File: src/rtl/bnn_pkg.sv
// Shared types and default sizes for the binary-multiply sequencer.
package bnn_pkg;

    localparam int unsigned ADDR_W_DEF  = 8;
    localparam int unsigned ROWS_DEF    = 7;
    localparam int unsigned RD_LAT_DEF  = 1;
    localparam int unsigned MAC_LAT_DEF = 1;
    localparam int unsigned RES_W_DEF   = 7;
    localparam int unsigned IDX_W       = 8;

    typedef logic signed [RES_W_DEF-1:0] res_t;

    typedef enum logic [2:0] {
        S_IDLE,
        S_WLOAD,
        S_WDRAIN,
        S_CLR,
        S_FEED,
        S_DRAIN,
        S_OUT,
        S_FIN
    } state_e;

endpackage

File: src/rtl/bnn_rd_pipe.sv
// Tracks SRAM reads in flight; each tap marks a weight or image word arriving.
module bnn_rd_pipe
    import bnn_pkg::*;
#(
    parameter int unsigned DEPTH = RD_LAT_DEF
) (
    input  logic clk,
    input  logic rst,
    input  logic rd_vld,
    input  logic rd_wgt,
    output logic w_en,
    output logic img_vld
);

    logic [DEPTH-1:0] w_sr;
    logic [DEPTH-1:0] i_sr;

    // {valid, is_weight} split into two one-hot lanes so both outputs come straight from flops
    always_ff @(posedge clk or posedge rst) begin
        if (rst) begin
            w_sr <= '0;
            i_sr <= '0;
        end else begin
            w_sr[0] <= rd_vld & rd_wgt;
            i_sr[0] <= rd_vld & ~rd_wgt;
            for (int i = 1; i < DEPTH; i++) begin
                w_sr[i] <= w_sr[i-1];
                i_sr[i] <= i_sr[i-1];
            end
        end
    end

    assign w_en    = w_sr[DEPTH-1];
    assign img_vld = i_sr[DEPTH-1];

endmodule

File: src/rtl/bnn_seq_ctrl.sv
// Sequencer: loads the weight column, then feeds 7-row image windows and
// returns one signed popcount result per window over a valid/ready port.
module bnn_seq_ctrl
    import bnn_pkg::*;
#(
    parameter int unsigned ADDR_W  = ADDR_W_DEF,
    parameter int unsigned ROWS    = ROWS_DEF,
    parameter int unsigned RD_LAT  = RD_LAT_DEF,
    parameter int unsigned MAC_LAT = MAC_LAT_DEF,
    parameter int unsigned RES_W   = RES_W_DEF
) (
    input  logic                    clk,
    input  logic                    rst,
    input  logic                    start,
    input  logic [ADDR_W-1:0]       wgt_base,
    input  logic [ADDR_W-1:0]       img_base,
    input  logic [IDX_W-1:0]        n_win,
    output logic [ADDR_W-1:0]       addr_r,
    output logic                    w_en,
    output logic                    c_rst,
    input  logic signed [RES_W-1:0] be_in,
    output logic                    res_valid,
    input  logic                    res_ready,
    output logic signed [RES_W-1:0] res_data,
    output logic [IDX_W-1:0]        res_idx,
    output logic                    busy,
    output logic                    done
);

    localparam int unsigned ROW_W = (ROWS > 1) ? $clog2(ROWS) : 1;
    localparam int unsigned RIN_W = $clog2(ROWS + 1);
    localparam int unsigned CNT_W = $clog2(RD_LAT + MAC_LAT + 1);

    state_e              state;
    logic [ROW_W-1:0]    row;
    logic [RIN_W-1:0]    rows_in;
    logic [CNT_W-1:0]    cnt;
    logic [IDX_W-1:0]    k;
    logic [IDX_W-1:0]    n_win_q;
    logic [ADDR_W-1:0]   win_base;
    logic                rd_vld_c;
    logic                rd_wgt_c;
    logic                img_vld;

    assign rd_vld_c = (state == S_WLOAD) || (state == S_FEED);
    assign rd_wgt_c = (state == S_WLOAD);

    bnn_rd_pipe #(
        .DEPTH   (RD_LAT)
    ) u_rd_pipe (
        .clk     (clk),
        .rst     (rst),
        .rd_vld  (rd_vld_c),
        .rd_wgt  (rd_wgt_c),
        .w_en    (w_en),
        .img_vld (img_vld)
    );

    // addr_r is loaded on entry to a read state so it is valid in the state's first cycle
    always_ff @(posedge clk or posedge rst) begin
        if (rst) begin
            state     <= S_IDLE;
            addr_r    <= '0;
            c_rst     <= 1'b0;
            res_valid <= 1'b0;
            res_data  <= '0;
            res_idx   <= '0;
            busy      <= 1'b0;
            done      <= 1'b0;
            row       <= '0;
            rows_in   <= '0;
            cnt       <= '0;
            k         <= '0;
            n_win_q   <= '0;
            win_base  <= '0;
        end else begin
            done  <= 1'b0;
            c_rst <= 1'b0;
            if (img_vld) begin
                rows_in <= rows_in + RIN_W'(1);
            end

            case (state)
                S_IDLE: begin
                    if (start) begin
                        addr_r   <= wgt_base;
                        win_base <= img_base;
                        n_win_q  <= n_win;
                        row      <= '0;
                        k        <= '0;
                        busy     <= 1'b1;
                        state    <= S_WLOAD;
                    end
                end

                S_WLOAD: begin
                    if (row == ROW_W'(ROWS - 1)) begin
                        row   <= '0;
                        cnt   <= '0;
                        state <= S_WDRAIN;
                    end else begin
                        row    <= row + ROW_W'(1);
                        addr_r <= addr_r + ADDR_W'(1);
                    end
                end

                S_WDRAIN: begin
                    if (cnt == CNT_W'(RD_LAT - 1)) begin
                        if (n_win_q == '0) begin
                            done  <= 1'b1;
                            state <= S_FIN;
                        end else begin
                            c_rst <= 1'b1;
                            state <= S_CLR;
                        end
                    end else begin
                        cnt <= cnt + CNT_W'(1);
                    end
                end

                S_CLR: begin
                    addr_r  <= win_base;
                    row     <= '0;
                    rows_in <= '0;
                    state   <= S_FEED;
                end

                S_FEED: begin
                    if (row == ROW_W'(ROWS - 1)) begin
                        row   <= '0;
                        cnt   <= '0;
                        state <= S_DRAIN;
                    end else begin
                        row    <= row + ROW_W'(1);
                        addr_r <= addr_r + ADDR_W'(1);
                    end
                end

                // once every row has landed, give the datapath MAC_LAT cycles to settle
                S_DRAIN: begin
                    if (rows_in == RIN_W'(ROWS)) begin
                        if (cnt == CNT_W'(MAC_LAT - 1)) begin
                            res_data  <= be_in;
                            res_idx   <= k;
                            res_valid <= 1'b1;
                            state     <= S_OUT;
                        end else begin
                            cnt <= cnt + CNT_W'(1);
                        end
                    end
                end

                S_OUT: begin
                    if (res_ready) begin
                        res_valid <= 1'b0;
                        k         <= k + IDX_W'(1);
                        win_base  <= win_base + ADDR_W'(ROWS);
                        if ((k + IDX_W'(1)) == n_win_q) begin
                            done  <= 1'b1;
                            state <= S_FIN;
                        end else begin
                            c_rst <= 1'b1;
                            state <= S_CLR;
                        end
                    end
                end

                S_FIN: begin
                    busy  <= 1'b0;
                    state <= S_IDLE;
                end

                default: begin
                    busy  <= 1'b0;
                    state <= S_IDLE;
                end
            endcase
        end
    end

endmodule
File: config.mk
export PLATFORM = ihp-sg13g2
export DESIGN_NAME = bnn_seq_ctrl
export DESIGN_NICKNAME = d
export VERILOG_FILES = /design/src/rtl/bnn_pkg.sv /design/src/rtl/bnn_rd_pipe.sv /design/src/rtl/bnn_seq_ctrl.sv
export SDC_FILE = /design/constraint.sdc
export NUM_CORES = 1
export LEC_CHECK = 0
export BUFFER_PORTS_ARGS = -buffer_cell sg13g2_buf_2
export CAP_MARGIN = 30
export CELL_PAD_IN_SITES_DETAIL_PLACEMENT = 0
export CELL_PAD_IN_SITES_GLOBAL_PLACEMENT = 2
export CORE_AREA = 18 18 154 157
export CTS_BUF_LIST = sg13g2_buf_4
export DETAILED_ROUTE_END_ITERATION = 8
export DIE_AREA = 0 0 172 175
export HOLD_SLACK_MARGIN = 0.12
export PLACE_DENSITY_LB_ADDON = 0.1
export SETUP_SLACK_MARGIN = 0.2
export SYNTH_ARGS = -nofsm -noshare
export SYNTH_HDL_FRONTEND = slang
export SYNTH_SLANG_ARGS = --single-unit
File: constraint.sdc
create_clock -name clk -period 1.5 [get_ports clk]
set_input_delay 0.075 -clock clk [delete_from_list [all_inputs] [get_ports clk]]
set_output_delay 0.075 -clock clk [all_outputs]
set_load 0.03 [all_outputs]
==> flow_summary.json, run 1 <==
{
  "seq_area_frac_synth_pct": 49.6,
  "start_util_pct": 34.3,
  "clock_tree.root_cell": "buf_4",
  "grtUsageTotal_pct": 6.26,
  "maxSlewViolCount": 0,
  "rows": 36,
  "insertedDiodeCount": 0,
  "synth_most_common_cell": "dfrbpq_1",
  "routedWlPerCell_um": 26.1,
  "final_nets": 552,
  "avgSynthCellArea_um2": 16.8,
  "cts_sinks": 64,
  "final_cells": 515,
  "routed_wirelength_mm": 13.5,
  "min_period_ns": 1.23,
  "die-area_um2": 30100,
  "grt_setup_unrepaired": "no",
  "dp_cells": 460,
  "drt-pass1-iter-count": 4,
  "ys_seq_elements": 64,
  "setup_viol": 0,
  "dr_total_vias": 3079,
  "antenna_found_initial": 0,
  "required_ns": 1.66,
  "synth_top_cells_by_area": "dfrbpq_1 50%, mux2_1 7.2%, o21ai_1 7.2%",
  "synth_top_cell_by_area": "dfrbpq_1",
  "syn_inst": 375,
  "power.density_nw_per_um2": 756,
  "path_clk_slew_ns": 0.04,
  "coreArea_um2": 18400,
  "clk_path_buf_depth": 2,
  "worstPathArrival_ns": 1.39,
  "critical_path_class": "reg -> reg",
  "ant_nets": 0,
  "htree_levels": 4,
  "avgViaCountPerCell": 5.98,
  "synth_commonest_cells": "64 x dfrbpq_1, 50 x o21ai_1, 42 x nor2_1",
  "cts_tree": "done",
  "ir_drop_mv": 6.50,
  "worst_pin_slew_ns": 0.247,
  "relSlewSlack_pct": 90.2,
  "syn_area_um2": 6320,
  "path_max_fanout": 6,
  "critPathLaunchType": "flip-flop",
  "clock.fmax_mhz": 813,
  "drt_iter0_drc": 62,
  "grt_max_degree": 17,
  "cts_made_buffers": 17,
  "gr-total-overflow": 0,
  "io_buffer_count": 62,
  "die_h_um": 175,
  "grt_pass1_wl_mm": 21.4,
  "report.final.hold_viol_count": 0,
  "period_share_pct": 82.0,
  "insertion_delay_ns": 0.28,
  "area.growth.synth_to_final_pct": 24.3,
  "drv_cap": 0,
  "synth_warnings": 1,
  "ys.flop_type": "dfrbpq_1",
  "fin_skew_ns": 0.00520,
  "netlist.area_leader.share_pct": 49.6,
  "drive_gt1_share_pct": 20.2,
  "taps": 0,
  "tns_ns": 0,
  "grt_pass1_vias": 3285,
  "drv_fanout": 1,
  "die_w_um": 172,
  "status": "finished with violations",
  "violations": "max-fanout violations",
  "gp_congestion": 0.492,
  "syn_nets": 410,
  "p_leak_nw": 703,
  "ys_types": 30,
  "hpwl_mm": 10.3,
  "critPathCaptureType": "flip-flop",
  "hold_path.class": "in -> reg",
  "drc": 0,
  "ios": 63
}
## final cells by class
class	instances	area, um^2
clock buffer	17	247
inverter	12	68.9
fill	1140	10600
multi-input combinational	279	2900
timing repair buffer	143	1490
sequential	64	3140
## critical path: stages (launching register included)
cell	delay, ns
dfrbpq_1	0.25
and4_2	0.26
and2_1	0.13
a22oi_1	0.07
a221oi_1	0.17
buf_2	0.13
a21o_1	0.10
## power by group
group / total, mW / switching, mW / internal [mW]
logic: 1.80 / 0.965 / 0.835
registers: 3.34 / 0.339 / 3.00
clock network: 0.802 / 0.390 / 0.411
## sequential cells by signal (all words and copies together), names as in the netlist, 3 cells and up
signal and flops:
state 3, n_win_q 8, k 8, res_idx 8, res_data 7, addr_r 8, row 3, win_base 8
rows_in 3
## logic make-up (layout without fill, tap and decap cells)
group | Yosys count | in the layout | synth area share, %
AO/OA/AOI/OAI | 98 | 98 | 15.2
multiplexers | 25 | 25 | 7.18
XOR/XNOR | 15 | 15 | 3.45
AND/OR/NAND/NOR | 141 | 141 | 19.8
buffers and inverters | 32 | 172 | 4.68
flip-flops | 64 | 64 | 49.6
## metal layers
layer / vias up / track usage [%] / wire length, um
Metal5: - / 0 / 0
Metal4: 0 / 0 / 82
Metal3: 24 / 10.6 / 6210
Metal2: 1406 / 14.8 / 7170
Metal1: 1649 / - / -
## through the flow
step	cell area (um^2)	util [%]	setup slack, ns	hold slack (ns)	power [mW]
final	7850	42.6	0.270	0.140	5.94
after global routing	7850	42.6	0.197	0.133	6.32
after CTS	7760	42.1	0.203	0.128	5.96
after detailed placement	7010	38.1	0.163	0.267	5.10
after global placement	7010	38.1	0.173	0.264	5.09
after floorplan	6320	-	0.269	0.204	4.54
## final timing paths
check | from | to | slack [ns] | cells after the start
hold reg to reg | busy$_DFFE_PP0P_ | busy$_DFFE_PP0P_ | 0.31 | 2
min in group asynchronous | rst | res_idx[3]$_DFFE_PP0P_ | 0.45 | 3
hold / removal | wgt_base[3] | addr_r[3]$_DFFE_PP0P_ | 0.14 | 5
setup reg to reg | k[3]$_DFFE_PP0P_ | done$_DFF_PP0_ | 0.27 | 6
setup / recovery | k[3]$_DFFE_PP0P_ | done$_DFF_PP0_ | 0.27 | 6
max in group asynchronous | rst | res_data[5]$_DFFE_PP0P_ | 0.57 | 5
## repair_timing
action                                  in CTS  in global routing
pin swaps                                    2                  4
endpoints found under the setup margin      16                 42
hold endpoints to repair                    31                  0
setup buffers                                3                  6
hold buffers                                29                  0
gates resized for setup                      0                 13
## placed cells by master, fill, tap and decap left out, drive strengths merged, types with 4 or more instances in the layout
cell / instances
a21o: 8
a21oi: 23
a221oi: 4
a22oi: 13
and2: 9
buf: 131
dfrbpq: 64
dlygate4sd3: 29
inv: 12
mux2: 25
nand2: 19
nand2b: 10
nand3: 14
nand3b: 6
nor2: 42
nor2b: 10
nor3: 10
nor4: 4
o21ai: 50
or2: 5
or3: 4
xnor2: 8
xor2: 7
Note: power is estimated with default switching activity, not from simulation.
==> inputs of run 2 (changes only) <==
Settings changed: CORE_AREA 18 18 154 157 to 18 18 148 151, DIE_AREA 0 0 172 175 to 0 0 166 169.
Clock period 1.5 ns to 1.2 ns, I/O delays scaled along.
==> run 2 against run 1 <==
Net effect:
- setup slack worse by 0.18 ns
- clock power up 41%
- register-to-register slack worse by 0.18 ns
- non-clock buffer count up 77
- highest routed layer unchanged
- worst hold slack better by 0.0017 ns
- the flow still finishes with violations (max-fanout violations)
- via count up 10%
- clock-buffer cell count unchanged
- sequential share of layout area down 5.1 points
==> flow_summary.json, run 2 (synthesis results as in run 1) <==
{
  "crit_chain": "nand3_1, buf_2, buf_1, nor2_2, or4_1, a221oi_1, buf_2, a21o_1",
  "routed_wirelength_mm": 14.3,
  "grt_max_degree": 17,
  "path_max_fanout": 5,
  "fin_skew_ns": 0.00902,
  "grtUsageTotal_pct": 6.78,
  "coreArea_um2": 16700,
  "htree_levels": 4,
  "hold_path.class": "in -> reg",
  "worst_pin_slew_ns": 0.242,
  "mostFrequentLayoutCells": "82 x buf_2, 79 x buf_1, 50 x o21ai_1, 47 x dfrbpq_1, 33 x nor2_1",
  "routedWlPerCell_um": 23.6,
  "insertedDiodeCount": 0,
  "power.density_nw_per_um2": 916,
  "final_nets": 629,
  "relSlewSlack_pct": 90.4,
  "tns_ns": 0,
  "path_clk_slew_ns": 0.05,
  "gr-total-overflow": 0,
  "violations": "max-fanout violations",
  "ios": 63,
  "grt_pass1_vias": 3480,
  "cts_sinks": 64,
  "die_h_um": 169,
  "cp_slowest_cell": "dfrbpq_2",
  "period_share_pct": 92.6,
  "drt_iter0_drc": 89,
  "area.growth.synth_to_final_pct": 43.6,
  "final_cells": 607,
  "report.final.hold_viol_count": 0,
  "worstPathArrival_ns": 1.29,
  "start_util_pct": 37.9,
  "antenna_found_initial": 0,
  "critPathCaptureType": "flip-flop",
  "p_leak_nw": 535,
  "cts_tree": "done",
  "setup_viol": 0,
  "cp_slowest_stage_delay_ns": 0.20,
  "dp_cells": 494,
  "drt-pass1-iter-count": 4,
  "drive_gt1_share_pct": 29.2,
  "critPathLaunchType": "flip-flop",
  "hpwl_mm": 9.98,
  "rows": 34,
  "drv_cap": 0,
  "total_power_mw": 8.30,
  "die-area_um2": 28100,
  "ir_drop_mv": 18.0,
  "clock_tree.root_cell": "buf_4",
  "grt_pass1_wl_mm": 21.8,
  "drv_fanout": 1,
  "taps": 0,
  "io_buffer_count": 62,
  "critical_path_class": "reg -> reg",
  "status": "finished with violations",
  "clock.fmax_mhz": 900,
  "layout_commonest_cell": "buf_2",
  "avgViaCountPerCell": 5.59,
  "clk_path_buf_depth": 2,
  "insertion_delay_ns": 0.29,
  "min_period_ns": 1.11,
  "required_ns": 1.38,
  "dr_total_vias": 3396,
  "grt_setup_unrepaired": "yes",
  "gp_congestion": 0.501,
  "die_w_um": 166,
  "drc": 0,
  "crit_top_cell": "buf_2",
  "ant_nets": 0,
  "cts_made_buffers": 17,
  "maxSlewViolCount": 0
}
[run 2: cell types whose count changed in the layout (fill, tap and decap cells not counted), sizes merged]
| cell | previous run | this run |
|---|---|---|
| dlygate4sd3 | 29 | 30 |
| inv | 12 | 27 |
| buf | 131 | 207 |
[run 2: report_power, final]
group / internal [mW] / switching, mW
Clock: 0.553 / 0.578
Combinational: 1.57 / 1.44
Sequential: 3.77 / 0.397
[run 2: repair_timing]
action,CTS,global route
resized for setup,46,45
endpoints found under the hold margin,32,0
pin swaps,23,28
hold buffers,30,0
setup buffers,33,18
setup endpoints to repair,53,53
gates cloned,0,0
[run 2: worst max-delay path, delay by kind of cell, from the launching register on]
family | cells | cell delay (ns)
AO/OA/AOI/OAI | 2 | 0.25
buffers and inverters | 3 | 0.30
flip-flops | 1 | 0.20
AND/OR/NAND/NOR | 3 | 0.25
[run 2: per-layer routing]
metal / GRT usage, % / share of wire, % / vias up / routed length (um)
Metal5: 0 / 0 / - / 0
Metal4: 0 / 1.5 / 0 / 216
Metal3: 11.3 / 45 / 54 / 6390
Metal2: 16.5 / 54 / 1521 / 7710
Metal1: - / - / 1821 / -
[run 2: final cells by class]
class	count	area, um^2
Inverter	12	90.7
Timing Repair Buffer	220	2470
Clock buffer	17	247
Fill cell	960	7590
Sequential cell	64	3170
Multi-Input combinational cell	279	3010
Clock inverter	15	81.6
[run 2: worst paths after layout]
check / end / startpoint / cells past startpoint / slack [ns]
max in group asynchronous: row[2]$_DFFE_PP0P_ / rst / 5 / 0.40
setup / recovery: state[2]$_DFFE_PP0P_ / k[5]$_DFFE_PP0P_ / 8 / 0.09
setup reg to reg: state[2]$_DFFE_PP0P_ / k[5]$_DFFE_PP0P_ / 8 / 0.09
min in group asynchronous: win_base[3]$_DFFE_PP0P_ / rst / 3 / 0.42
hold reg to reg: row[1]$_DFFE_PP0P_ / row[1]$_DFFE_PP0P_ / 1 / 0.31
hold / removal: addr_r[3]$_DFFE_PP0P_ / wgt_base[3] / 5 / 0.14
[run 2: per-stage QoR]
| stage | instance area, um^2 | hold slack [ns] | setup WS (ns) | utilization (%) |
|---|---|---|---|---|
| after global routing | 9070 | 0.148 | 0.00327 | 54.4 |
| after floorplan | 6460 | 0.189 | 0.0426 | - |
| after global placement | 7340 | 0.250 | 0.0214 | 44.1 |
| after CTS | 8640 | 0.130 | 0.110 | 51.9 |
| after detailed placement | 7340 | 0.252 | -0.0215 | 44.1 |
| final | 9070 | 0.142 | 0.0890 | 54.4 |
==> inputs of run 3 (changes only) <==
Settings changed: ABC_AREA set to 1, CORE_AREA 18 18 148 151 to 18 18 145 148, DIE_AREA 0 0 166 169 to 0 0 163 166.
==> run 3 against run 2 <==
Net effect:
- the flow finishes with violations (max-fanout violations, negative setup slack)
- routed wire length down 9.2%
- worst hold slack better by 0.020 ns
- cell count up 0.99%
==> flow_summary.json, run 3 <==
{
  "status": "finished with violations",
  "violations": "max-fanout violations, negative setup slack",
  "hpwl_mm": 9.17,
  "wl_metal4_um": 56,
  "coreArea_um2": 16300,
  "dpl_cell_area_um2": 6740,
  "insertedDiodeCount": 0,
  "drv_fanout": 1,
  "relSlewSlack_pct": 91.3,
  "drv_cap": 0,
  "grt_pass1_vias": 3353,
  "die-area_um2": 27100,
  "cts_sinks": 64,
  "drt_iter0_drc": 132,
  "die_w_um": 163,
  "synth_commonest_cells": "77 x nand2_1, 64 x dfrbpq_1, 59 x inv_1",
  "gr-total-overflow": 0,
  "syn_inst": 387,
  "dr_total_vias": 3185,
  "path_clk_slew_ns": 0.04,
  "syn_nets": 422,
  "synth_top_cells_by_area": "dfrbpq_1 53%, nand2_1 9.5%, o21ai_1 7.0%",
  "clock_tree.root_cell": "buf_4",
  "maxSlewViolCount": 0,
  "path_max_fanout": 6,
  "ys_types": 26,
  "routedWlPerCell_um": 21.2,
  "taps": 0,
  "rows": 34,
  "grt_max_degree": 17,
  "avgViaCountPerCell": 5.20,
  "avgSynthCellArea_um2": 15.2,
  "power.density_nw_per_um2": 1140,
  "netlist.area_leader.share_pct": 53.4,
  "metal2_length_mm": 6.81,
  "timing.hold.ws_ns": 0.162,
  "io_buffer_count": 62,
  "ir_drop_mv": 21.0,
  "grtUsageTotal_pct": 6.55,
  "required_ns": 1.36,
  "mostFrequentLayoutCells": "78 x buf_2, 67 x buf_1, 59 x inv_1, 53 x dfrbpq_1, 45 x o21ai_1",
  "routed_wirelength_mm": 13.0,
  "ys.flop_type": "dfrbpq_1",
  "tns_ns": -0.0332,
  "cts_tree": "done",
  "p_leak_nw": 526,
  "ant_nets": 0,
  "ys_seq_elements": 64,
  "fin_skew_ns": 0.00668,
  "worstPathArrival_ns": 1.38,
  "setup_ws_ns": -0.0177,
  "synth_top_cell_by_area": "dfrbpq_1",
  "clock.fmax_mhz": 821,
  "grt_pass1_wl_mm": 20.4,
  "n_fill_cell": 931,
  "gp_congestion": 0.471,
  "setup_viol": 3,
  "start_util_pct": 36.1,
  "synth_warnings": 1,
  "cts_made_buffers": 17,
  "drc": 0,
  "critical_path_class": "reg -> reg",
  "grt_setup_unrepaired": "yes",
  "syn_area_um2": 5870,
  "ios": 63,
  "finish.instance_area_um2": 8890,
  "final_nets": 635,
  "drt-pass1-iter-count": 4,
  "clk_path_buf_depth": 2,
  "htree_levels": 4,
  "min_period_ns": 1.22,
  "synth_most_common_cell": "nand2_1",
  "layout_commonest_cell": "buf_2",
  "total_power_mw": 10.2,
  "hold_path.class": "in -> reg",
  "report.final.hold_viol_count": 0,
  "period_share_pct": 101,
  "seq_area_frac_synth_pct": 53.4,
  "antenna_found_initial": 0,
  "insertion_delay_ns": 0.28,
  "die_h_um": 166,
  "critPathLaunchType": "flip-flop",
  "drive_gt1_share_pct": 36.2,
  "critPathCaptureType": "flip-flop",
  "area.growth.synth_to_final_pct": 51.4,
  "post-route-util_pct": 54.6,
  "worst_pin_slew_ns": 0.219,
  "dr_wl_metal3_mm": 6.14
}
run 3: cells by family after synthesis:
group / count (synthesis) / synth area share (%)
mux: 8 / 2.47
xor+xnor: 4 / 0.989
flops: 64 / 53.4
buf+inv: 71 / 7.51
simple gates: 151 / 20.7
compound gates: 89 / 15.0
run 3: final timing paths:
path                                         from                endpoint  slack (ns)  depth (start not counted)
hold / removal                          res_ready    state[2]$_DFFE_PP0P_        0.16                          5
hold reg to reg            res_idx[3]$_DFFE_PP0P_  res_idx[3]$_DFFE_PP0P_        0.29                          2
min in group asynchronous                     rst    state[0]$_DFFE_PP0P_        0.39                          3
max in group asynchronous                     rst  res_idx[7]$_DFFE_PP0P_        0.38                          5
setup reg to reg                 k[0]$_DFFE_PP0P_    state[2]$_DFFE_PP0P_       -0.02                         11
setup / recovery                 k[0]$_DFFE_PP0P_    state[2]$_DFFE_PP0P_       -0.02                         11
run 3: area by class of cell:
type | count | area (um^2) | share of cell area (%)
flip-flops and latches | 64 | 3160 | 35.5
multi-input cells | 252 | 2540 | 28.6
clock buffers | 17 | 247 | 2.77
inverters | 62 | 403 | 4.53
repair buffers | 203 | 2460 | 27.7
clock inverters | 15 | 81.6 | 0.918
run 3: metrics by stage:
| step | std cells | worst slack [ns] |
|---|---|---|
| finish | 613 | -0.0177 |
| global placement | 485 | 0.00354 |
| CTS | 590 | 0.0205 |
| detailed placement | 485 | -0.00276 |
| floorplan | 387 | 0.108 |
| global route | 613 | -0.108 |
run 3: repair_timing:
action / 4_1_cts / 5_1_grt
endpoints found under the hold margin: 34 / 0
resized for setup: 73 / 68
hold buffers: 32 / 0
setup buffers: 41 / 23
pin swaps: 27 / 26
setup endpoints to repair: 55 / 56
run 3: where the power goes:
part	total [mW]	internal, mW	switching, mW
clock	1.12	0.553	0.564
sequential	4.67	4.21	0.454
combinational	4.40	2.13	2.26
total	10.2	6.90	3.28
run 3: critical path, stage by stage (launching register included):
cell and delay [ns]:
dfrbpq_2 0.21, nand3_1 0.14, nor2_2 0.12, nand4_1 0.12
buf_2 0.13, inv_2 0.03, nand2_2 0.05, nand2_2 0.05
nand2_2 0.04, nand2_2 0.04, nand3_1 0.09, a21oi_1 0.07
run 3: routing by layer:
layer	track usage, %	part of all wire (%)
Metal4	0	0.43
Metal5	0	0
Metal2	15.3	52
Metal3	11.2	47
